**config.mk**
```make
export PLATFORM = ihp-sg13g2
export DESIGN_NAME = parity_frame_receiver_flat
export DESIGN_NICKNAME = d
export VERILOG_FILES = /design/src/rtl/parity_frame_if.sv /design/src/rtl/parity_frame_receiver.sv /design/src/flat_wrapper.sv
export SDC_FILE = /design/constraint.sdc
export NUM_CORES = 1
export LEC_CHECK = 0
export ABC_CLOCK_PERIOD_IN_PS = 1060
export BUFFER_PORTS_ARGS = -buffer_cell sg13g2_buf_4
export CAP_MARGIN = 20
export CORE_MARGIN = 17
export CORE_UTILIZATION = 47
export DETAILED_ROUTE_END_ITERATION = 16
export PLACE_DENSITY = 0.72
export SLEW_MARGIN = 30
export SYNTH_ARGS = -nofsm -noshare
export SYNTH_HDL_FRONTEND = slang
export SYNTH_SLANG_ARGS = --single-unit
```
**constraint.sdc**
```tcl
create_clock -name clk -period 1.06 [get_ports clk]
set_input_delay 0.318 -clock clk [delete_from_list [all_inputs] [get_ports clk]]
set_output_delay 0.318 -clock clk [all_outputs]
set_load 0.02 [all_outputs]
```
**src/rtl/parity_frame_if.sv**
```systemverilog
`default_nettype none
// ============================================================================
// Module      : parity_frame_if
// Description : Link bundle between the serial bit sampler and the parity
//               frame receiver.
//               master : bit sampler side. Drives bit_valid, bit_in and
//                        frame_abort; observes the frame results.
//               slave  : receiver side. Observes the serial inputs and drives
//                        frame_valid, data_out, parity_error, all_ones,
//                        any_one and busy, plus err_count when
//                        PARITY_ERR_COUNT_EN is defined.
// Revision    : 1.0 - initial release
// ============================================================================
interface parity_frame_if #(
   parameter int DATA_WIDTH = 8
);
   logic                  bit_valid;
   logic                  bit_in;
   logic                  frame_abort;
   logic                  frame_valid;
   logic [DATA_WIDTH-1:0] data_out;
   logic                  parity_error;
   logic                  all_ones;
   logic                  any_one;
   logic                  busy;
`ifdef PARITY_ERR_COUNT_EN
   logic [7:0]            err_count;

   modport master (
      output bit_valid, bit_in, frame_abort,
      input  frame_valid, data_out, parity_error, all_ones, any_one, busy,
             err_count
   );

   modport slave (
      input  bit_valid, bit_in, frame_abort,
      output frame_valid, data_out, parity_error, all_ones, any_one, busy,
             err_count
   );
`else
   modport master (
      output bit_valid, bit_in, frame_abort,
      input  frame_valid, data_out, parity_error, all_ones, any_one, busy
   );

   modport slave (
      input  bit_valid, bit_in, frame_abort,
      output frame_valid, data_out, parity_error, all_ones, any_one, busy
   );
`endif
endinterface : parity_frame_if
`default_nettype wire

```
**src/rtl/parity_frame_receiver.sv**
```systemverilog
`default_nettype none
// ============================================================================
// Module      : parity_frame_receiver
// Description : Receive end of the parity-protected serial byte link.
//               Collects DATA_WIDTH data bits (LSB first), then one parity
//               bit. It checks the parity against the assembled byte and
//               publishes the byte with its AND/OR reduction flags. Results
//               are announced by a one-cycle frame_valid pulse.
// Ports       : clk  - rising-edge clock
//               rst  - synchronous active-high reset
//               link - parity_frame_if.slave
//                      in : bit_valid, bit_in, frame_abort
//                      out: frame_valid, data_out, parity_error,
//                           all_ones, any_one, busy [, err_count]
// Parameters  : DATA_WIDTH (>=2) data bits per frame
//               ODD_PARITY  0: expected = ^data, 1: expected = ~^data
// Config      : PARITY_ERR_COUNT_EN - when defined, adds an 8-bit
//               saturating count of parity-error frames (err_count).
// Revision    : 1.0 - initial release
// ============================================================================
module parity_frame_receiver #(
   parameter int DATA_WIDTH = 8,
   parameter int ODD_PARITY = 0
) (
   input  wire            clk,
   input  wire            rst,
   parity_frame_if.slave  link
);

   localparam int                IDX_W    = $clog2(DATA_WIDTH);
   localparam logic [IDX_W-1:0]  LAST_IDX = IDX_W'(DATA_WIDTH - 1);
   localparam logic              ODD_BIT  = (ODD_PARITY != 0);

   typedef enum logic [0:0] {
      S_DATA   = 1'b0,
      S_PARITY = 1'b1
   } state_t;

   state_t                state_q,        state_d;
   logic [IDX_W-1:0]      bit_idx_q,      bit_idx_d;
   logic [DATA_WIDTH-1:0] shift_q,        shift_d;
   logic                  frame_valid_q,  frame_valid_d;
   logic [DATA_WIDTH-1:0] data_out_q,     data_out_d;
   logic                  parity_error_q, parity_error_d;
   logic                  all_ones_q,     all_ones_d;
   logic                  any_one_q,      any_one_d;
   logic                  exp_parity;
`ifdef PARITY_ERR_COUNT_EN
   logic [7:0]            err_count_q,    err_count_d;
`endif

   // Parity is taken from the fully assembled byte, which is complete once
   // the FSM sits in S_PARITY.
   assign exp_parity = (^shift_q) ^ ODD_BIT;

   always_comb begin
      state_d        = state_q;
      bit_idx_d      = bit_idx_q;
      shift_d        = shift_q;
      frame_valid_d  = 1'b0;
      data_out_d     = data_out_q;
      parity_error_d = parity_error_q;
      all_ones_d     = all_ones_q;
      any_one_d      = any_one_q;
`ifdef PARITY_ERR_COUNT_EN
      err_count_d    = err_count_q;
`endif

      // Abort has priority over a coincident bit, including the parity bit,
      // so an aborted frame never produces results.
      if (link.frame_abort) begin
         state_d   = S_DATA;
         bit_idx_d = '0;
      end else if (link.bit_valid) begin
         case (state_q)
            S_DATA: begin
               shift_d[bit_idx_q] = link.bit_in;
               if (bit_idx_q == LAST_IDX) begin
                  // busy stays high through S_PARITY via the state term.
                  state_d   = S_PARITY;
                  bit_idx_d = '0;
               end else begin
                  bit_idx_d = bit_idx_q + 1'b1;
               end
            end
            S_PARITY: begin
               frame_valid_d  = 1'b1;
               data_out_d     = shift_q;
               parity_error_d = (link.bit_in != exp_parity);
               all_ones_d     = &shift_q;
               any_one_d      = |shift_q;
`ifdef PARITY_ERR_COUNT_EN
               if ((link.bit_in != exp_parity) && (err_count_q != 8'hFF)) begin
                  err_count_d = err_count_q + 8'd1;
               end
`endif
               state_d   = S_DATA;
               bit_idx_d = '0;
            end
            default: begin
               state_d   = S_DATA;
               bit_idx_d = '0;
            end
         endcase
      end
   end

   always_ff @(posedge clk) begin
      if (rst) begin
         state_q        <= S_DATA;
         bit_idx_q      <= '0;
         shift_q        <= '0;
         frame_valid_q  <= 1'b0;
         data_out_q     <= '0;
         parity_error_q <= 1'b0;
         all_ones_q     <= 1'b0;
         any_one_q      <= 1'b0;
`ifdef PARITY_ERR_COUNT_EN
         err_count_q    <= 8'd0;
`endif
      end else begin
         state_q        <= state_d;
         bit_idx_q      <= bit_idx_d;
         shift_q        <= shift_d;
         frame_valid_q  <= frame_valid_d;
         data_out_q     <= data_out_d;
         parity_error_q <= parity_error_d;
         all_ones_q     <= all_ones_d;
         any_one_q      <= any_one_d;
`ifdef PARITY_ERR_COUNT_EN
         err_count_q    <= err_count_d;
`endif
      end
   end

   assign link.frame_valid  = frame_valid_q;
   assign link.data_out     = data_out_q;
   assign link.parity_error = parity_error_q;
   assign link.all_ones     = all_ones_q;
   assign link.any_one      = any_one_q;
   assign link.busy         = (state_q == S_PARITY) || (bit_idx_q != '0);
`ifdef PARITY_ERR_COUNT_EN
   assign link.err_count    = err_count_q;
`endif

endmodule : parity_frame_receiver
`default_nettype wire

```
**src/flat_wrapper.sv**
```systemverilog
// flat-port wrapper written by rule: the top's interface ports become plain ports
module parity_frame_receiver_flat 
#(
   parameter int DATA_WIDTH = 8,
   parameter int ODD_PARITY = 0
)
  (clk, rst, link_bit_valid, link_bit_in, link_frame_abort, link_frame_valid, link_data_out, link_parity_error, link_all_ones, link_any_one, link_busy);
  parity_frame_if #(.DATA_WIDTH(DATA_WIDTH)) link_i ();
  input  wire clk;
  input  wire rst;
  input wire logic [$bits(link_i.bit_valid)-1:0] link_bit_valid;
  input wire logic [$bits(link_i.bit_in)-1:0] link_bit_in;
  input wire logic [$bits(link_i.frame_abort)-1:0] link_frame_abort;
  output wire logic [$bits(link_i.frame_valid)-1:0] link_frame_valid;
  output wire logic [$bits(link_i.data_out)-1:0] link_data_out;
  output wire logic [$bits(link_i.parity_error)-1:0] link_parity_error;
  output wire logic [$bits(link_i.all_ones)-1:0] link_all_ones;
  output wire logic [$bits(link_i.any_one)-1:0] link_any_one;
  output wire logic [$bits(link_i.busy)-1:0] link_busy;
  assign link_i.bit_valid = link_bit_valid;
  assign link_i.bit_in = link_bit_in;
  assign link_i.frame_abort = link_frame_abort;
  assign link_frame_valid = link_i.frame_valid;
  assign link_data_out = link_i.data_out;
  assign link_parity_error = link_i.parity_error;
  assign link_all_ones = link_i.all_ones;
  assign link_any_one = link_i.any_one;
  assign link_busy = link_i.busy;
  parity_frame_receiver #(.DATA_WIDTH(DATA_WIDTH), .ODD_PARITY(ODD_PARITY)) u_core (.clk(clk), .rst(rst), .link(link_i));
endmodule
```
Yosys cells after proc, flatten, opt, wreduce, memory -nomap -nowiden --
Cells that the tools add are included. Widths: inputs -> output; s select.
Word-level totals: word-level logic and storage cells 34, flip-flop bits (word level) 24
Operators by class: eq/ne operators 2, bitwise operators 3, add/subtract/negate cells 1, order comparisons 2, muxes and demuxes 8, reductions and logical operators 10
Operators with widths (count):
- $bwmux 8 | 1
- $reduce_and 8->1 | 1
- $reduce_or 8->1 | 1
- $reduce_xor 8->1 | 1
- $pmux 3 s2 | 1
- $reduce_and 3->1 | 2
- $lt 3x4->1 const B | 1
- $add 3x1->3 const B | 1
- $demux 1 s3 | 1
- $eq 3x3->1 const B | 1
- $ge 3x1->1 const B | 1
- $mux 1 | 3
- $mux 3 | 1
- $not 1->1 | 3
- $reduce_bool 3->1 | 1
- $reduce_or 3->1 | 1
- $pmux 1 s2 | 1
- $reduce_or 2->1 | 1
- $logic_and 1x1->1 | 1
- $logic_or 1x1->1 | 1
- $ne 1x1->1 | 1

Logic depth before layout (Yosys ltp) --
Gate-level depths: netlist of run 1.
word-level depth 5, gate-level depth with buffers 7

Worst setup path before layout of run 1 --
No wires, ideal clock.
path type input -> register, from input port link_frame_abort, to register u_core.shift_q[6], path buffers 1, arrival 0.871 ns, stages 5, path slack 0.072 ns, data required time 0.944 ns, cells stage by stage buf_4 -> nor3_2 -> nand3_1 -> mux2_1 -> and2_1
On the way: word-level cells in the longest chain between the ends 2
RTL lines:
- from (decl) | line flat_wrapper.sv:13 | input wire logic [$bits(link_i.frame_abort)-1:0] link_frame_abort;
- $not 1->1 (no line)
- $reduce_and 3->1 (no line)
- to (signal assigned) | line parity_frame_receiver.sv:124 | shift_q <= shift_d;
- to (decl) | line parity_frame_receiver.sv:41 | logic [DATA_WIDTH-1:0] shift_q, shift_d;
No other way between the ends. A chain may end at the register's enable or synchronous reset.

Final worst setup path of run 1 --
from register u_core.state_q, to output port link_busy
On the way: word-level cells in the longest chain between the ends 1
RTL lines:
- from (decl) | line parity_frame_receiver.sv:39 | state_t state_q, state_d;
- from (signal assigned) | line parity_frame_receiver.sv:122 | state_q <= state_d;
- $logic_or 1x1->1 | line parity_frame_receiver.sv:141 | assign link.busy = (state_q == S_PARITY) || (bit_idx_q != '0);
- to (decl) | line flat_wrapper.sv:19 | output wire logic [$bits(link_i.busy)-1:0] link_busy;
No other way between the ends.

==> Flow_metrics.wiki, run 1 <==
{| class="wikitable"
! Metric !! Value
|-
| End-of-flow core utilization || a little over three fifths
|-
| Overflow after GRT || 0
|-
| Slew at the pin with the worst max-slew slack || about 0.17 ns
|-
| Combinational family with the most area after synthesis || simple AND/OR/NAND/NOR gates
|-
| Synth Instances || 136
|-
| Xor-xnor portion of the synthesized cell area || 4.484%
|-
| Hold Slack || 0.2744 ns
|-
| Proportion of synthesized chip area in sequential cells || 51.88%
|-
| Starting Density || 51.02%
|-
| Routed len/inst || 20.05 microns
|-
| CTS H-Tree Depth || 2
|-
| Global router's overall resource usage || 5.497%
|-
| Number of well taps || 0
|-
| Data required time of the critical path || ~0.74 ns
|-
| DRT Pass-1 Iters || 4
|-
| Number of setup violations in the final report || 0
|-
| Time the worst path needs with I/O delays and setup || 1.032 ns
|-
| Num CTS Buffers || 5
|-
| Detailed-route DRC error count || 0
|-
| Compound-Gate Fraction of Synth Area || 8.085%
|-
| Commonest non-fill, non-tap cell in the layout || sg13g2_nand2_1
|-
| Area added between synthesis and finish || 22.34%
|-
| Multiplexer fraction of the synthesized cell area || roughly 3.2%
|-
| Peak ir drop on the vdd network || ~2800 uV
|-
| Die Width || 103.4 microns
|-
| Final Non-Filler Cells || 190
|-
| Worst-case setup slack after placement || -0.03729 ns
|-
| Vertical die dimension || slightly above 100 microns
|-
| Wire length of the first global-routing pass || 6213 microns
|-
| TritonCTS clock tree || done
|-
| Cell row count || 17
|-
| Buffer cell driving the clock tree root || sg13g2_buf_2
|-
| Worst-case headroom to the max-slew limit || between 90 and 100%
|-
| Total power density per cell area || 566.0 nW/um^2
|-
| Drt total wl || between 3000 and 4000 microns
|-
| Number of antenna violations at the first check in global routing || 0
|-
| First-iteration detailed-routing DRC count || 82
|-
| Cell area after placement || 2694 sq um
|-
| Cell area after synthesis || 2266 sq um
|-
| Total non-filler cell area in the finished layout || 2772 sq um
|-
| Largest driver fanout on the critical path || 2
|-
| Unrepaired setup endpoints after global routing || yes
|-
| Routability congestion estimate || around 0.46
|-
| Yosys warning total || 1
|-
| Number of global-route vias before repair || 980
|-
| Clock-pin transition on the worst setup and hold timing paths || 0.06 ns
|-
| # fillers || 237
|-
| Hold_buf cts || 0
|-
| Vias after detailed routing || 1010
|-
| Clock latency on the worst-skew pair || 0.21 ns
|-
| Multi-input gate area || 972.5 sq um
|-
| Category of the worst setup path launch point || register
|-
| Most frequent cells in the layout || sg13g2_nand2_1 (26), sg13g2_tiehi (24), sg13g2_dfrbpq_1 (20), sg13g2_a21oi_1 (17), sg13g2_buf_4 (17)
|-
| Post-synth cell types || 27
|-
| Count of port buffers added during placement || 17
|-
| Core footprint || 4442 sq um
|-
| Antenna Diode Count || 0
|-
| Cell count of the worst hold path || 2
|-
| Total Power || roughly 1.6 mW
|-
| Sum of negative setup slack || 0 ns
|-
| CP Class || register to primary output
|-
| Placed Instances || 182
|-
| Final-stage net count || about 200
|-
| Area of the die || 10700 sq um
|-
| Number of max-cap violations || 0
|-
| Largest net degree at the start of global routing || 9
|-
| Min-Delay Path Class || input port to register
|-
| Post-route clock period utilization || 97.40%
|-
| Fraction of layout cells with a size suffix above 1 || a little under a fifth
|-
| Number of cells on the worst reg-to-reg path || 6
|-
| Sequential cell area in the final layout || 1183 sq um
|-
| CP endpoint kind || primary output
|-
| Average via count per standard cell || 5.316
|-
| Worst clock skew on the final layout || between 0.008 and 0.009 ns
|-
| Number of max-fanout violations in the final report || 0
|-
| Synthesized-area fraction occupied by and/or/nand/nor cells || 27.14%
|-
| Hold Fails Final Rpt || 0
|-
| Number of synthesized register bits || 24
|-
| Highest Clock Rate || roughly 970 MHz
|-
| Arrival time reported for the critical path endpoint || 0.71 ns
|-
| Final critical-path setup slack || roughly 0.028 ns
|-
| Average instance area after synthesis || 16.66 sq um
|-
| Reported leakage power || ~120 nW
|-
| Post-DP HPWL || 3025 microns
|-
| Detail Route Antenna Nets || 0
|-
| Total I/O pin count || 18
|-
| Result of the run || completed
|-
| Sink count of the clock tree || 24
|-
| Max Slew Vio Count || 0
|-
| Buffer depth of the longest clock path || 2
|}
[area by class of cell]
cell class | count | area share, %
Tie cell | 24 | 6.283
Multi-Input combinational cell | 100 | 35.08
Sequential cell | 24 | 42.67
Timing Repair Buffer | 35 | 13.94
Clock buffer | 5 | 1.636
Inverter | 2 | 0.3927
[cell families (layout without fill, tap and decap cells)]
logic type,count (synthesis),count (layout)
mux,4,4
other cells,1,24
xor+xnor,7,7
flops,24,24
compound gates,20,20
buf+inv,11,42
simple gates,69,69
[final timing paths]
| check | slack, ns | from | end |
|---|---|---|---|
| max reg2reg | 0.06 | u_core.state_q$_SDFFE_PP0P_ | u_core.shift_q[7]$_SDFFE_PP0P_ |
| max | 0.03 | u_core.state_q$_SDFFE_PP0P_ | link_busy |
| min reg2reg | 0.31 | u_core.link.data_out[1]$_SDFFE_PP0P_ | u_core.link.data_out[1]$_SDFFE_PP0P_ |
| min | 0.27 | rst | u_core.link.data_out[3]$_SDFFE_PP0P_ |
[critical path, stage by stage (launching register included)]
cell	delay (ns)
sg13g2_dfrbpq_2	0.20
sg13g2_or4_1	0.22
sg13g2_buf_4	0.10
[repair_timing]
action	in CTS	in global routing
gates resized for setup	4	1
endpoints found under the hold margin	0	0
endpoints found under the setup margin	1	2
pin swaps	1	0
setup buffers	3	0
cloned	0	0
[per-layer routing]
layer | wire [microns] | vias up | global-route usage (%) | share of wire, %
Metal1 | - | 564 | - | -
Metal2 | 2176 | 419 | 15.06 | 57
Metal3 | 1534 | 27 | 7.877 | 40
Metal4 | 99 | 0 | 0 | 2.6
Metal5 | 0 | - | 0 | 0
[power breakdown]
| group | total (mW) | internal [mW] | switching, mW |
|---|---|---|---|
| combinational | 0.0736 | 0.0288 | 0.0448 |
| clock | 0.272 | 0.0944 | 0.178 |
| sequential | 1.22 | 1.22 | 0.00328 |
[registers in the layout, indices dropped and copies added (netlist names)]
register                  flops
u_core.link.all_ones          1
u_core.bit_idx_q              3
u_core.link.frame_valid       1
u_core.link.parity_error      1
u_core.link.any_one           1
u_core.link.data_out          8
u_core.shift_q                8
u_core.state_q                1
[cell usage after synthesis]
cell type	number	area [sq um]
sg13g2_and2_1	5	45.36
sg13g2_inv_1	2	10.89
sg13g2_nand3_1	8	72.58
sg13g2_tiehi	1	7.258
sg13g2_nor2_1	8	58.06
sg13g2_xor2_1	1	14.52
sg13g2_nand3b_1	4	50.80
sg13g2_nor4_1	3	32.66
sg13g2_a22oi_1	1	10.85
sg13g2_buf_1	4	29.03
sg13g2_dfrbpq_1	24	1176
sg13g2_nor2b_1	2	18.14
sg13g2_or4_1	1	14.52
sg13g2_mux2_1	4	72.58
sg13g2_nand2b_1	1	9.072
sg13g2_xnor2_1	6	87.09
sg13g2_nand4_1	2	21.77
sg13g2_o21ai_1	2	18.14
sg13g2_buf_4	2	29.03
sg13g2_nand2b_2	1	14.52
sg13g2_a21oi_1	17	154.2
sg13g2_nand2_1	26	188.7
sg13g2_nor3_1	5	45.36
sg13g2_nor2_2	1	10.89
sg13g2_buf_2	2	18.14
sg13g2_nor3_2	2	32.66
sg13g2_buf_8	1	23.59
No activity file was read; power rests on OpenSTA's default activity.
==> inputs of run 2 (changes only) <==
Settings changed: ABC_CLOCK_PERIOD_IN_PS 1060 to 900, PLACE_DENSITY 0.72 to 0.74.
Clock period 1.06 ns to 0.9 ns, I/O delays scaled along.
==> Flow_metrics.wiki, run 2 (same netlist as run 1, synthesis figures left out) <==
{| class="wikitable"
! Metric !! Value
|-
| Num CTS Buffers || 5 (unchanged)
|-
| Highest Clock Rate || 958.0 MHz
|-
| Category of the worst setup path launch point || register
|-
| Hold Slack || 0.2203 ns (-0.05410 ns)
|-
| Peak ir drop on the vdd network || 12220 uV (+340%)
|-
| Sink count of the clock tree || 24 (unchanged)
|-
| Max Slew Vio Count || 0 (unchanged)
|-
| Total power density per cell area || 629.0 nW/um^2 (+11%)
|-
| First-iteration detailed-routing DRC count || 73 (-11%)
|-
| Unrepaired setup endpoints after global routing || yes
|-
| Largest driver fanout on the critical path || 4 (+2)
|-
| Result of the run || finished with violations
|-
| Number of well taps || 0 (unchanged)
|-
| Arrival time reported for the critical path endpoint || 0.77 ns (+0.06 ns)
|-
| Hold_buf cts || 0 (unchanged)
|-
| Area added between synthesis and finish || 29.70%
|-
| Drt total wl || 4189 microns (+9.9%)
|-
| Final critical-path setup slack || -0.1439 ns (-0.1715 ns)
|-
| CTS H-Tree Depth || 2 (unchanged)
|-
| CP Class || register to primary output
|-
| Slew at the pin with the worst max-slew slack || 0.2023 ns (+0.03016 ns)
|-
| Overflow after GRT || 0 (unchanged)
|-
| Clock-pin transition on the worst setup and hold timing paths || 0.07 ns (about the same)
|-
| Total non-filler cell area in the finished layout || 2939 sq um (+6.0%)
|-
| Final-stage net count || 211 (+7.1%)
|-
| Metal3 wirelength from detailed routing || 1436 microns (-6.4%)
|-
| Number of global-route vias before repair || 1128 (+15%)
|-
| Total I/O pin count || 18 (unchanged)
|-
| End-of-flow core utilization || 66.18% (+3.8 points)
|-
| Number of setup violations in the final report || 20 (+20)
|-
| Number of max-fanout violations in the final report || 0 (unchanged)
|-
| Largest net degree at the start of global routing || 9 (unchanged)
|-
| Wire length of the first global-routing pass || 7128 microns (+15%)
|-
| Wire length on Metal4 || 124 microns (+25%)
|-
| Sequential cell area in the final layout || 1181 sq um (-0.15%)
|-
| Fraction of layout cells with a size suffix above 1 || 21.57% (+3.1 points)
|-
| Post-DP HPWL || 3179 microns (+5.1%)
|-
| Area of the die || 10700 sq um (unchanged)
|-
| Final Non-Filler Cells || 204 (+7.4%)
|-
| Cell row count || 17 (unchanged)
|-
| Total Power || 1.849 mW (+18%)
|-
| Vertical die dimension || 103.4 microns (unchanged)
|-
| Average via count per standard cell || 5.343 (+0.51%)
|-
| Worst-case setup slack after placement || -0.1364 ns (-0.09914 ns)
|-
| Detailed-route DRC error count || 0 (unchanged)
|-
| Min-Delay Path Class || input port to register
|-
| Global router's overall resource usage || 6.061% (+0.56 points)
|-
| Vias after detailed routing || 1090 (+7.9%)
|-
| Clock latency on the worst-skew pair || 0.20 ns (about the same)
|-
| CP endpoint kind || primary output
|-
| Buffer cell driving the clock tree root || sg13g2_buf_2
|-
| Post-route clock period utilization || 116.0%
|-
| Violations in the final reports || negative setup slack
|-
| Worst-case headroom to the max-slew limit || 91.93% (-1.2 points)
|-
| Routed len/inst || 20.53 microns (+2.4%)
|-
| Placed Instances || 193 (+6.0%)
|-
| Data required time of the critical path || 0.63 ns (-0.11 ns)
|-
| Count of port buffers added during placement || 17 (unchanged)
|-
| TritonCTS clock tree || done
|-
| Sum of negative setup slack || -0.7166 ns (-0.7166 ns)
|-
| Detail Route Antenna Nets || 0 (unchanged)
|-
| Buffer depth of the longest clock path || 2 (unchanged)
|-
| Most frequent cells in the layout || sg13g2_nand2_1 (26), sg13g2_buf_1 (26), sg13g2_tiehi (24), sg13g2_dfrbpq_1 (21), sg13g2_buf_4 (18)
|-
| Time the worst path needs with I/O delays and setup || 1.044 ns
|-
| Core footprint || 4442 sq um (unchanged)
|-
| Wire length on Metal2 || 2628 microns (+21%)
|-
| Die Width || 103.4 microns (unchanged)
|-
| Cell area after placement || 2780 sq um (+3.2%)
|-
| Antenna Diode Count || 0 (unchanged)
|-
| Worst clock skew on the final layout || 0.003830 ns (-0.004757 ns)
|-
| DRT Pass-1 Iters || 4 (unchanged)
|-
| Number of antenna violations at the first check in global routing || 0 (unchanged)
|-
| Hold Fails Final Rpt || 0 (unchanged)
|-
| Number of max-cap violations || 0 (unchanged)
|-
| Starting Density || 51.02% (unchanged)
|-
| Routability congestion estimate || 0.4677 (+1.3%)
|-
| # fillers || 238 (+0.42%)
|-
| Multi-input gate area || 1018 sq um (+4.7%)
|-
| Reported leakage power || 105.0 nW (-10%)
|}
-- run 2: cell count changes in the layout (fill, tap and decap cells not counted), sizes merged --
cell | before | now
buf | 40 | 54
-- run 2: power breakdown --
group	switching, mW	total (mW)	internal, mW
Combinational	0.0587	0.0966	0.0378
Sequential	0.00296	1.44	1.44
Clock	0.200	0.312	0.111
Total	0.262	1.85	1.59
-- run 2: area by class of cell --
class	count	area share, %
Clock buffer	5	1.543
Inverter	2	0.3704
Multi-Input combinational cell	100	34.63
Sequential cell	24	40.19
Tie cell	24	5.926
Timing Repair Buffer	49	17.35
-- run 2: repair_timing --
item                       CTS  global route
setup buffers                6             1
resized for setup           19             1
pin swaps                    9             2
setup endpoints to repair    7            25
-- run 2: worst paths after layout --
| path | slack [ns] | end | start | cells after the start |
|---|---|---|---|---|
| min | 0.22 | u_core.link.data_out[1]$_SDFFE_PP0P_ | rst | 2 |
| min reg2reg | 0.31 | u_core.link.data_out[4]$_SDFFE_PP0P_ | u_core.link.data_out[4]$_SDFFE_PP0P_ | 2 |
| max | -0.14 | link_busy | u_core.bit_idx_q[1]$_SDFFE_PP0P_ | 3 |
| max reg2reg | -0.09 | u_core.shift_q[1]$_SDFFE_PP0P_ | u_core.state_q$_SDFFE_PP0P_ | 5 |
-- run 2: layer usage --
metal,part of all wire [%],up-vias,GRT usage (%)
Metal5,0,-,0
Metal4,3.0,0,0
Metal3,34,26,7.099
Metal2,63,468,18.73
Metal1,-,596,-
-- run 2: worst max-delay path, stage by stage (launching register included) --
cell and delay (ns):
sg13g2_dfrbpq_2 0.21, sg13g2_or4_1 0.21, sg13g2_buf_1 0.08, sg13g2_buf_4 0.08
==> inputs of run 3 (changes only) <==
Settings changed: BUFFER_PORTS_ARGS -buffer_cell sg13g2_buf_4 to not set, DONT_BUFFER_PORTS set to 1, PLACE_DENSITY 0.74 to 0.7.
==> Flow_metrics.wiki, run 3 (same netlist as run 1, synthesis figures left out) <==
{| class="wikitable"
! Metric !! Value
|-
| Final-stage net count || 191 (-9.5%)
|-
| Startpoint of the worst-slack reg-to-reg timing path || u_core.state_q$_SDFFE_PP0P_
|-
| Metal3 wirelength from detailed routing || 1452 microns (+1.1%)
|-
| Die Width || 103.4 microns (unchanged)
|-
| Clock-pin transition on the worst setup and hold timing paths || 0.06 ns (about the same)
|-
| Cell area after placement || 2469 sq um (-11%)
|-
| Hold Slack || 0.1159 ns (-0.1044 ns)
|-
| Average via count per standard cell || 5.777 (+8.1%)
|-
| Area of the die || 10700 sq um (unchanged)
|-
| Data required time of the critical path || 0.99 ns (+0.36 ns)
|-
| Post-DP HPWL || 2730 microns (-14%)
|-
| Largest driver fanout on the critical path || 4 (unchanged)
|-
| Final Non-Filler Cells || 184 (-9.8%)
|-
| Hold Fails Final Rpt || 0 (unchanged)
|-
| Routed len/inst || 20.40 microns (-0.67%)
|-
| Area added between synthesis and finish || 19.38%
|-
| Total non-filler cell area in the finished layout || 2705 sq um (-8.0%)
|-
| CP Class || register to register
|-
| Num CTS Buffers || 5 (unchanged)
|-
| Number of well taps || 0 (unchanged)
|-
| Vertical die dimension || 103.4 microns (unchanged)
|-
| Worst-case headroom to the max-slew limit || 94.02% (+2.1 points)
|-
| Routability congestion estimate || 0.4471 (-4.4%)
|-
| Antenna Diode Count || 0 (unchanged)
|-
| Vias after detailed routing || 1063 (-2.5%)
|-
| Worst R2R Setup Slack || -0.1 ns (about the same)
|-
| Min-Delay Path Class || input port to register
|-
| Wire length of the first global-routing pass || 6228 microns (-13%)
|-
| Launch point of the worst path || u_core.state_q$_SDFFE_PP0P_
|-
| Sink count of the clock tree || 24 (unchanged)
|-
| Total power density per cell area || 674.1 nW/um^2 (+7.2%)
|-
| Number of max-cap violations || 0 (unchanged)
|-
| Starting Density || 51.02% (unchanged)
|-
| Cell row count || 17 (unchanged)
|-
| Sum of negative setup slack || -0.5252 ns (+0.1914 ns)
|-
| Fraction of layout cells with a size suffix above 1 || 21.74% (+0.17 points)
|-
| Clock latency on the worst-skew pair || 0.20 ns (about the same)
|-
| Number of antenna violations at the first check in global routing || 0 (unchanged)
|-
| Number of setup violations in the final report || 8 (-60%)
|-
| Worst clock skew on the final layout || 0.002588 ns (-0.001242 ns)
|-
| Buffer cell driving the clock tree root || sg13g2_buf_2
|-
| Max Slew Vio Count || 0 (unchanged)
|-
| Detailed-route DRC error count || 0 (unchanged)
|-
| Hold_buf cts || 0 (unchanged)
|-
| Placed Instances || 167 (-13%)
|-
| TritonCTS clock tree || done
|-
| Post-route clock period utilization || 110.7% (-5.3 points)
|-
| Unrepaired setup endpoints after global routing || yes
|-
| Most frequent cells in the layout || sg13g2_nand2_1 (24), sg13g2_tiehi (24), sg13g2_buf_1 (18), sg13g2_dfrbpq_1 (17), sg13g2_a21oi_1 (15)
|-
| Arrival time reported for the critical path endpoint || 1.08 ns (+0.31 ns)
|-
| Drt total wl || 3753 microns (-10%)
|-
| Global router's overall resource usage || 5.273% (-0.79 points)
|-
| Reported leakage power || 120.6 nW (+15%)
|-
| Core footprint || 4442 sq um (unchanged)
|-
| Result of the run || finished with violations
|-
| Count of port buffers added during placement || 0 (-17)
|-
| Hold path start || rst
|-
| Final critical-path setup slack || -0.09636 ns (+0.04750 ns)
|-
| Number of max-fanout violations in the final report || 0 (unchanged)
|-
| Wire length on Metal4 || 173 microns (+40%)
|-
| Largest net degree at the start of global routing || 21 (+12)
|-
| Time the worst path needs with I/O delays and setup || 0.9964 ns (-0.04750 ns)
|-
| Category of the worst setup path launch point || register
|-
| CP endpoint kind || register
|-
| Violations in the final reports || negative setup slack
|-
| Slew at the pin with the worst max-slew slack || 0.1499 ns (-0.05239 ns)
|-
| Number of global-route vias before repair || 1009 (-11%)
|-
| Total I/O pin count || 18 (unchanged)
|-
| Wire length on Metal2 || 2128 microns (-19%)
|-
| Highest Clock Rate || 1004 MHz (+4.8%)
|-
| End-of-flow core utilization || 60.91% (-5.3 points)
|-
| Overflow after GRT || 0 (unchanged)
|-
| First-iteration detailed-routing DRC count || 43 (-41%)
|-
| Buffer depth of the longest clock path || 2 (unchanged)
|-
| CTS H-Tree Depth || 2 (unchanged)
|-
| DRT Pass-1 Iters || 4 (unchanged)
|-
| Peak ir drop on the vdd network || 4778 uV (-61%)
|-
| Detail Route Antenna Nets || 0 (unchanged)
|}
==> run 3: path summary, 6_finish.rpt <==
check,cells after the start,end
min reg2reg,2,u_core.shift_q[3]$_SDFFE_PP0P_
min,1,u_core.link.data_out[7]$_SDFFE_PP0P_
max reg2reg,6,u_core.shift_q[6]$_SDFFE_PP0P_
max,6,u_core.shift_q[6]$_SDFFE_PP0P_
==> run 3: power by group <==
group	internal (mW)	switching (mW)
clock network	0.111	0.201
logic	0.0294	0.0392
registers	1.44	0.00313
==> run 3: per-layer routing <==
layer	global-route usage (%)	share of wire, %
Metal5	0	0
Metal3	7.573	39
Metal2	14.42	57
Metal4	0	4.6
==> run 3: area by class of cell <==
class	count	area, sq um
Tie cell	24	174.2
Timing Repair Buffer	29	250.4
Sequential cell	24	1188
Clock buffer	5	45.36
Inverter	2	10.89
Multi-Input combinational cell	100	1036
Fill cell	226	1736
==> run 3: through the flow <==
step / total power [mW] / setup slack [ns]
5_1_grt: 1.884 / -0.1646
6_report: 1.824 / -0.09636
2_1_floorplan: 1.525 / -0.06022
3_5_place_dp: 1.519 / -0.05639
3_3_place_gp: 1.518 / -0.03370
4_1_cts: 1.824 / -0.1018
==> run 3: timing repair <==
item	in CTS	in global routing
setup buffers	6	6
endpoints found under the setup margin	6	22
resized for setup	8	21
pin swaps	9	17
==> run 3: critical path: stages (launching register included) <==
cell and delay (ns):
sg13g2_dfrbpq_2 0.21, sg13g2_buf_2 0.08, sg13g2_nand2b_2 0.12, sg13g2_nor3_2 0.14
sg13g2_nand3_1 0.11, sg13g2_mux2_1 0.15, sg13g2_and2_1 0.08
